<file path="config.mk">
export PLATFORM = asap7
export DESIGN_NAME = reorder_buffer_flat
export DESIGN_NICKNAME = d
export VERILOG_FILES = /design/src/rtl/reorder_buffer_if.sv /design/src/rtl/reorder_buffer.sv /design/src/flat_wrapper.sv
export SDC_FILE = /design/constraint.sdc
export NUM_CORES = 2
export LEC_CHECK = 0
export BUFFER_PORTS_ARGS = -buffer_cell BUFx4_ASAP7_75t_R
export CAP_MARGIN = 25
export CORE_ASPECT_RATIO = 0.8
export CORE_MARGIN = 1.2
export CORE_UTILIZATION = 25
export CORNER = TC
export DETAILED_ROUTE_END_ITERATION = 10
export GPL_TIMING_DRIVEN = 0
export PLACE_DENSITY = 0.46
export SLEW_MARGIN = 20
export SYNTH_ARGS = -nofsm -noshare
export SYNTH_HDL_FRONTEND = slang
export SYNTH_SLANG_ARGS = --single-unit
export TNS_END_PERCENT = 5
</file>
<file path="constraint.sdc">
# times in ps, capacitances in fF
create_clock -name clk_in -period 1430 [get_ports clk_in]
set_clock_uncertainty 5 [all_clocks]
set_input_delay 143 -clock clk_in [delete_from_list [all_inputs] [get_ports clk_in]]
set_output_delay 143 -clock clk_in [all_outputs]
set_load 1 [all_outputs]
</file>
<file path="src/rtl/reorder_buffer_if.sv">
// Signal bundle between the reorder buffer and its neighbours: decoder/issue,
// CDB, operand queries, regfile commit port, store-commit and flush.
interface reorder_buffer_if #(
    parameter int ROB_ID_W = 4
);
    logic                dec_valid;
    logic [1:0]          dec_type;
    logic [4:0]          dec_rd;
    logic                dec_pred_taken;
    logic                rob_full;
    logic [ROB_ID_W-1:0] rob_next_id;

    logic                cdb_valid;
    logic [ROB_ID_W-1:0] cdb_rob_id;
    logic [31:0]         cdb_value;
    logic                cdb_taken;
    logic [31:0]         cdb_target;

    logic [ROB_ID_W-1:0] qry_id_a;
    logic [ROB_ID_W-1:0] qry_id_b;
    logic                qry_ready_a;
    logic                qry_ready_b;
    logic [31:0]         qry_value_a;
    logic [31:0]         qry_value_b;

    logic                to_rf_write_en;
    logic [4:0]          to_rf_reg_id;
    logic [31:0]         to_rf_data;
    logic [ROB_ID_W-1:0] to_rf_rob_id;
    logic                to_lsb_store_commit;
    logic                flush_out;
    logic [31:0]         flush_pc;

    modport master (
        output dec_valid, dec_type, dec_rd, dec_pred_taken,
        output cdb_valid, cdb_rob_id, cdb_value, cdb_taken, cdb_target,
        output qry_id_a, qry_id_b,
        input  rob_full, rob_next_id, qry_ready_a, qry_ready_b, qry_value_a, qry_value_b,
        input  to_rf_write_en, to_rf_reg_id, to_rf_data, to_rf_rob_id,
        input  to_lsb_store_commit, flush_out, flush_pc
    );

    modport slave (
        input  dec_valid, dec_type, dec_rd, dec_pred_taken,
        input  cdb_valid, cdb_rob_id, cdb_value, cdb_taken, cdb_target,
        input  qry_id_a, qry_id_b,
        output rob_full, rob_next_id, qry_ready_a, qry_ready_b, qry_value_a, qry_value_b,
        output to_rf_write_en, to_rf_reg_id, to_rf_data, to_rf_rob_id,
        output to_lsb_store_commit, flush_out, flush_pc
    );
endinterface

</file>
<file path="src/rtl/reorder_buffer.sv">
// Circular in-order reorder buffer with ids 1..2**ROB_ID_W-1 (id 0 = no producer).
// Define ROB_BYPASS_EN to forward a same-cycle CDB hit onto the operand queries.
module reorder_buffer #(
    parameter int ROB_ID_W = 4
) (
    input  logic             clk_in,
    input  logic             rst_in,
    reorder_buffer_if.slave  rob
);
    localparam int                  NUM   = 2 ** ROB_ID_W;
    localparam logic [ROB_ID_W-1:0] DEPTH = '1;
    localparam logic [ROB_ID_W-1:0] ONE   = {{(ROB_ID_W-1){1'b0}}, 1'b1};

    typedef enum logic [1:0] {
        T_REG    = 2'd0,
        T_BRANCH = 2'd1,
        T_STORE  = 2'd2,
        T_RSVD   = 2'd3
    } rob_type_e;

    logic [NUM-1:0]      valid_q, ready_q;
    rob_type_e           type_q   [NUM];
    logic [4:0]          rd_q     [NUM];
    logic                pred_q   [NUM];
    logic                taken_q  [NUM];
    logic [31:0]         value_q  [NUM];
    logic [31:0]         target_q [NUM];

    logic [ROB_ID_W-1:0] head_q, head_d, tail_q, tail_d, count_q, count_d;
    logic                full_q, flush_q;
    logic [31:0]         flush_pc_q;
    logic                rf_we_q, store_q;
    logic [4:0]          rf_reg_q;
    logic [31:0]         rf_data_q;
    logic [ROB_ID_W-1:0] rf_id_q;

    logic head_commit, mispredict, issue_fire, cdb_hit, reg_type;

    function automatic logic [ROB_ID_W-1:0] next_ptr(input logic [ROB_ID_W-1:0] p);
        return (p == DEPTH) ? ONE : p + ONE;
    endfunction

    // Commit looks only at pre-edge ready bits, so a CDB write never commits on its own edge.
    always_comb begin
        head_commit = valid_q[head_q] && ready_q[head_q];
        mispredict  = head_commit && (type_q[head_q] == T_BRANCH) &&
                      (taken_q[head_q] != pred_q[head_q]);
        reg_type    = (type_q[head_q] == T_REG) || (type_q[head_q] == T_RSVD);
        issue_fire  = rob.dec_valid && !full_q && !flush_q && !mispredict;
        cdb_hit     = rob.cdb_valid && !flush_q && (rob.cdb_rob_id != '0) &&
                      valid_q[rob.cdb_rob_id];
        head_d      = head_commit ? next_ptr(head_q) : head_q;
        tail_d      = issue_fire ? next_ptr(tail_q) : tail_q;
        unique case ({issue_fire, head_commit})
            2'b10:   count_d = count_q + ONE;
            2'b01:   count_d = count_q - ONE;
            default: count_d = count_q;
        endcase
        if (mispredict) begin
            head_d  = ONE;
            tail_d  = ONE;
            count_d = '0;
        end
    end

    always_ff @(posedge clk_in or negedge rst_in) begin
        if (!rst_in) begin
            head_q  <= ONE;
            tail_q  <= ONE;
            count_q <= '0;
            full_q  <= 1'b0;
            valid_q <= '0;
            ready_q <= '0;
        end else begin
            head_q  <= head_d;
            tail_q  <= tail_d;
            count_q <= count_d;
            full_q  <= (count_d == DEPTH);
            if (mispredict) begin
                valid_q <= '0;
                ready_q <= '0;
            end else begin
                if (head_commit) valid_q[head_q] <= 1'b0;
                if (cdb_hit) ready_q[rob.cdb_rob_id] <= 1'b1;
                if (issue_fire) begin
                    valid_q[tail_q] <= 1'b1;
                    ready_q[tail_q] <= 1'b0;
                end
            end
        end
    end

    always_ff @(posedge clk_in) begin
        if (issue_fire) begin
            type_q[tail_q] <= rob_type_e'(rob.dec_type);
            rd_q[tail_q]   <= rob.dec_rd;
            pred_q[tail_q] <= rob.dec_pred_taken;
        end
        if (cdb_hit) begin
            value_q[rob.cdb_rob_id]  <= rob.cdb_value;
            taken_q[rob.cdb_rob_id]  <= rob.cdb_taken;
            target_q[rob.cdb_rob_id] <= rob.cdb_target;
        end
    end

    always_ff @(posedge clk_in or negedge rst_in) begin
        if (!rst_in) begin
            rf_we_q    <= 1'b0;
            rf_reg_q   <= '0;
            rf_data_q  <= '0;
            rf_id_q    <= '0;
            store_q    <= 1'b0;
            flush_q    <= 1'b0;
            flush_pc_q <= '0;
        end else begin
            rf_we_q    <= head_commit && reg_type && (rd_q[head_q] != 5'd0);
            rf_reg_q   <= head_commit ? rd_q[head_q] : 5'd0;
            rf_data_q  <= head_commit ? value_q[head_q] : 32'd0;
            rf_id_q    <= head_commit ? head_q : '0;
            store_q    <= head_commit && (type_q[head_q] == T_STORE);
            flush_q    <= mispredict;
            flush_pc_q <= mispredict ? target_q[head_q] : 32'd0;
        end
    end

    always_comb begin
        rob.qry_ready_a = valid_q[rob.qry_id_a] && ready_q[rob.qry_id_a];
        rob.qry_value_a = rob.qry_ready_a ? value_q[rob.qry_id_a] : 32'd0;
        rob.qry_ready_b = valid_q[rob.qry_id_b] && ready_q[rob.qry_id_b];
        rob.qry_value_b = rob.qry_ready_b ? value_q[rob.qry_id_b] : 32'd0;
`ifdef ROB_BYPASS_EN
        if (rob.cdb_valid && (rob.cdb_rob_id == rob.qry_id_a) && (rob.qry_id_a != '0) &&
            valid_q[rob.qry_id_a]) begin
            rob.qry_ready_a = 1'b1;
            rob.qry_value_a = rob.cdb_value;
        end
        if (rob.cdb_valid && (rob.cdb_rob_id == rob.qry_id_b) && (rob.qry_id_b != '0) &&
            valid_q[rob.qry_id_b]) begin
            rob.qry_ready_b = 1'b1;
            rob.qry_value_b = rob.cdb_value;
        end
`else
        // Queries see registered state only; a CDB result shows up one cycle later.
`endif
    end

    assign rob.rob_full            = full_q;
    assign rob.rob_next_id         = tail_q;
    assign rob.to_rf_write_en      = rf_we_q;
    assign rob.to_rf_reg_id        = rf_reg_q;
    assign rob.to_rf_data          = rf_data_q;
    assign rob.to_rf_rob_id        = rf_id_q;
    assign rob.to_lsb_store_commit = store_q;
    assign rob.flush_out           = flush_q;
    assign rob.flush_pc            = flush_pc_q;
endmodule

</file>
<file path="src/flat_wrapper.sv">
// flat-port wrapper written by rule: the top's interface ports become plain ports
module reorder_buffer_flat 
#(
    parameter int ROB_ID_W = 4
)
  (clk_in, rst_in, rob_dec_valid, rob_dec_type, rob_dec_rd, rob_dec_pred_taken, rob_cdb_valid, rob_cdb_rob_id, rob_cdb_value, rob_cdb_taken, rob_cdb_target, rob_qry_id_a, rob_qry_id_b, rob_rob_full, rob_rob_next_id, rob_qry_ready_a, rob_qry_ready_b, rob_qry_value_a, rob_qry_value_b, rob_to_rf_write_en, rob_to_rf_reg_id, rob_to_rf_data, rob_to_rf_rob_id, rob_to_lsb_store_commit, rob_flush_out, rob_flush_pc);
  reorder_buffer_if #(.ROB_ID_W(ROB_ID_W)) rob_i ();
  input  logic clk_in;
  input  logic rst_in;
  input wire logic [$bits(rob_i.dec_valid)-1:0] rob_dec_valid;
  input wire logic [$bits(rob_i.dec_type)-1:0] rob_dec_type;
  input wire logic [$bits(rob_i.dec_rd)-1:0] rob_dec_rd;
  input wire logic [$bits(rob_i.dec_pred_taken)-1:0] rob_dec_pred_taken;
  input wire logic [$bits(rob_i.cdb_valid)-1:0] rob_cdb_valid;
  input wire logic [$bits(rob_i.cdb_rob_id)-1:0] rob_cdb_rob_id;
  input wire logic [$bits(rob_i.cdb_value)-1:0] rob_cdb_value;
  input wire logic [$bits(rob_i.cdb_taken)-1:0] rob_cdb_taken;
  input wire logic [$bits(rob_i.cdb_target)-1:0] rob_cdb_target;
  input wire logic [$bits(rob_i.qry_id_a)-1:0] rob_qry_id_a;
  input wire logic [$bits(rob_i.qry_id_b)-1:0] rob_qry_id_b;
  output wire logic [$bits(rob_i.rob_full)-1:0] rob_rob_full;
  output wire logic [$bits(rob_i.rob_next_id)-1:0] rob_rob_next_id;
  output wire logic [$bits(rob_i.qry_ready_a)-1:0] rob_qry_ready_a;
  output wire logic [$bits(rob_i.qry_ready_b)-1:0] rob_qry_ready_b;
  output wire logic [$bits(rob_i.qry_value_a)-1:0] rob_qry_value_a;
  output wire logic [$bits(rob_i.qry_value_b)-1:0] rob_qry_value_b;
  output wire logic [$bits(rob_i.to_rf_write_en)-1:0] rob_to_rf_write_en;
  output wire logic [$bits(rob_i.to_rf_reg_id)-1:0] rob_to_rf_reg_id;
  output wire logic [$bits(rob_i.to_rf_data)-1:0] rob_to_rf_data;
  output wire logic [$bits(rob_i.to_rf_rob_id)-1:0] rob_to_rf_rob_id;
  output wire logic [$bits(rob_i.to_lsb_store_commit)-1:0] rob_to_lsb_store_commit;
  output wire logic [$bits(rob_i.flush_out)-1:0] rob_flush_out;
  output wire logic [$bits(rob_i.flush_pc)-1:0] rob_flush_pc;
  assign rob_i.dec_valid = rob_dec_valid;
  assign rob_i.dec_type = rob_dec_type;
  assign rob_i.dec_rd = rob_dec_rd;
  assign rob_i.dec_pred_taken = rob_dec_pred_taken;
  assign rob_i.cdb_valid = rob_cdb_valid;
  assign rob_i.cdb_rob_id = rob_cdb_rob_id;
  assign rob_i.cdb_value = rob_cdb_value;
  assign rob_i.cdb_taken = rob_cdb_taken;
  assign rob_i.cdb_target = rob_cdb_target;
  assign rob_i.qry_id_a = rob_qry_id_a;
  assign rob_i.qry_id_b = rob_qry_id_b;
  assign rob_rob_full = rob_i.rob_full;
  assign rob_rob_next_id = rob_i.rob_next_id;
  assign rob_qry_ready_a = rob_i.qry_ready_a;
  assign rob_qry_ready_b = rob_i.qry_ready_b;
  assign rob_qry_value_a = rob_i.qry_value_a;
  assign rob_qry_value_b = rob_i.qry_value_b;
  assign rob_to_rf_write_en = rob_i.to_rf_write_en;
  assign rob_to_rf_reg_id = rob_i.to_rf_reg_id;
  assign rob_to_rf_data = rob_i.to_rf_data;
  assign rob_to_rf_rob_id = rob_i.to_rf_rob_id;
  assign rob_to_lsb_store_commit = rob_i.to_lsb_store_commit;
  assign rob_flush_out = rob_i.flush_out;
  assign rob_flush_pc = rob_i.flush_pc;
  reorder_buffer #(.ROB_ID_W(ROB_ID_W)) u_core (.clk_in(clk_in), .rst_in(rst_in), .rob(rob_i));
endmodule
</file>
==> results.json <==
{
  "synth_area_per_cell_sq_um": 0.123,
  "die_width_um": 71.7,
  "grt_pass1_wl_um": 60100,
  "clock-sinks": 1224,
  "ys_types": 45,
  "grt_max_degree": 44,
  "p_per_area_nw_per_um2": 3750,
  "fin_hold_ws_ps": 32.4,
  "grt_use_total_pct": 13.0,
  "fin_setup_tns_ps": 0,
  "post_drt_via_cell_ratio": 9.78,
  "synth_warnings": 4,
  "drt_pass1_iterations": 6,
  "synthFlopType": "DFFHQNx1",
  "setup_ws_ps": 671,
  "dp_slack_ps": 695,
  "post-synth-top-count-cell": "DFFHQNx1",
  "hold_class": "input port to asynchronous set/reset pin",
  "post-cts-setup-buffers": 0,
  "post-route-min-period_ps": 759,
  "drc": 0,
  "rows": 204,
  "drt-total-wl_um": 47600,
  "cts_resized": 0,
  "io_pins": 236,
  "cts_tree": "built",
  "rr_startpoint": "u_core.head_q[2]",
  "clkTransAtPathRegs_ps": 16,
  "clockBufferDepth": 3,
  "finalSetupViolCount": 0,
  "final_core_util_pct": 27.5,
  "cp.arrival_ps": 611,
  "cts_made_buffers": 72,
  "grt_pass1_vias": 69200,
  "critPathMaxStageDelay_ps": 63,
  "slew_violations": 0,
  "synthTopCellsByCount": "1103 x DFFHQNx1, 972 x AO21x1, 936 x NAND2x1",
  "die-area_sq_um": 4150,
  "first_iter_violations": 2200,
  "floorplan.initialDensity_pct": 25.2,
  "ys_top_cells_by_area": "DFFHQNx1 33%, AO21x1 8.8%, NAND2x1 8.5%, OA211x2 8.4%, OA21x2 6.5%",
  "clkLatencyLatePin_ps": 114,
  "nets": 8349,
  "max_freq_mhz": 1320,
  "gp_congestion": 0.665,
  "fin_crit_sh_pct": 53.0,
  "die-height_um": 57.9,
  "synthDominantCellAreaShare_pct": 33.5,
  "final_hold_viol_count": 0,
  "area_delta_synth_final_pct": 9.32,
  "htreeDepth": 3,
  "io_buffers": 233,
  "worstSetupPathType": "input port to primary output",
  "cp_max_fo": 10,
  "postSynthCellCount": 7828,
  "drive_above_1_share_pct": 37.2,
  "hpwl_um": 34300,
  "antenna_cells": 0,
  "status": "finished, final reports clean",
  "peakVddDrop_uv": 1700,
  "cp-end-kind": "primary output",
  "p_leak_uw": 0.940,
  "antenna_left": 0,
  "wl_per_cell_um": 5.33,
  "synth_top_area_cell": "DFFHQNx1",
  "grt_remaining_overflow": 0,
  "seq_area_frac_synth_pct": 38.2,
  "clk_root_buffer_cell": "BUFx16f",
  "core_sq_um": 3820,
  "cap_violations": 0,
  "path_cells": "BUFx4 > BUFx2 > BUFx2 > BUFx2 > OA211x2 > OR3x1 > NAND2x1 > BUFx2 > OA21x2 > BUFx4",
  "critPathSlowestCell": "BUFx2",
  "rsz0062_at_grt": "no",
  "start_kind": "input port",
  "worst_slew_pin_slew_ps": 173,
  "total_power_uw": 3940,
  "cp-startpoint": "rob_qry_id_b[1]",
  "synth_seq_cells": 1224,
  "slew_headroom_pct": 45.9,
  "synthArstFlopShare_pct": 9.89,
  "synth.cell_area_sq_um": 961,
  "vias": 87300,
  "cpMostUsedCell": "BUFx2",
  "num-fill-cells": 17200,
  "cp.required_ps": 1282
}
==> critical path: cells and delay by family <==
family | cells | cell delay [ps]
AND/OR/NAND/NOR | 2 | 87
AO/OA/AOI/OAI | 2 | 85
buffers and inverters | 6 | 260
==> routing by layer <==
layer  up-vias  global-route usage [%]  routed length [um]
M2       49600                    29.6               17700
M3        8703                    23.9               20500
M1       27600                       -                   -
M5         140                    2.89                1720
M4        1270                    7.24                7230
M6          12                   0.795                 365
M7           -                  0.0635                  32
==> timing repair <==
item                                   4_1_cts  5_1_grt
hold buffers                                 1        0
setup endpoints to repair                    0        0
endpoints found under the hold margin        6        0
==> where the power goes <==
part | total [uW] | leakage (uW) | switching, uW | internal (uW)
Clock | 1010 | 0.0635 | 412 | 598
Sequential | 1740 | 0.269 | 264 | 1480
Combinational | 1190 | 0.608 | 520 | 666
Total | 3940 | 0.940 | 1200 | 2740
==> flip-flops by register name (all words and copies together), names as in the netlist, 4 cells and up <==
name                     cells
u_core.value_q             480
u_core.rob.to_rf_data       32
u_core.taken_q              15
u_core.type_q               32
u_core.rd_q                 80
u_core.target_q            480
u_core.count_q               4
u_core.pred_q               16
u_core.rob.to_rf_reg_id      5
u_core.rob.to_rf_rob_id      4
u_core.rob.rob_next_id       4
u_core.ready_q              16
u_core.rob.flush_pc         32
u_core.valid_q              16
u_core.head_q                4
==> cells in the final DEF (no fill, tap or decap), types with 121 or more instances in the layout <==
cell            n
DFFHQNx1     1103
AO21x1        972
NAND2x1       936
INVx1         846
BUFx2         704
OA211x2       689
OA21x2        615
NOR2x1        360
AND2x2        328
AND3x1        270
BUFx4         233
OR3x1         216
OA222x2       184
DFFASRHQNx1   121
TIEHIx1       121
==> worst paths after layout <==
path                                                  end  slack [ps]  cells past startpoint
worst max-delay path                  rob_qry_value_b[28]         671                     10
worst min-delay path            u_core.rob.to_rf_data[11]          32                      2
worst max register to register        u_core.rob.rob_full         769                     17
worst min register to register        u_core.type_q[2][1]          50                      1
max in group asynchronous                u_core.head_q[0]        1184                      4
min in group clk_in                   u_core.type_q[2][1]          50                      1
==> cell families (layout without fill, tap and decap cells) <==
| group | after synthesis | after routing | share of synthesized area [%] |
|---|---|---|---|
| fa+ha+maj | 1 | 1 | 0.0212 |
| flops | 1224 | 1224 | 38.2 |
| other cells | 1 | 121 | 0.00455 |
| xor+xnor | 8 | 8 | 0.135 |
| buf+inv | 1614 | 1980 | 9.93 |
| simple gates | 2285 | 2285 | 21.2 |
| compound gates | 2695 | 2695 | 30.5 |
==> metrics by stage <==
stage | instances | cell area (sq um)
2_1_floorplan | 7948 | 967
5_1_grt | 8928 | 1050
6_report | 8928 | 1050
3_5_place_dp | 8798 | 1010
4_1_cts | 8928 | 1050
3_3_place_gp | 8795 | 1010
==> area by class of cell <==
type | instances | area (sq um) | share of cell area, %
clock buffers | 113 | 38.0 | 3.61
repair buffers | 237 | 25.2 | 2.40
well taps | 614 | 17.9 | 1.70
tie cells | 121 | 5.29 | 0.504
plain buffers | 765 | 58.3 | 5.55
flip-flops and latches | 1224 | 368 | 35.0
clock inverters | 16 | 3.24 | 0.308
inverters | 849 | 37.2 | 3.54
multi-input cells | 4989 | 498 | 47.4
No activity file was read; power rests on OpenSTA's default activity.
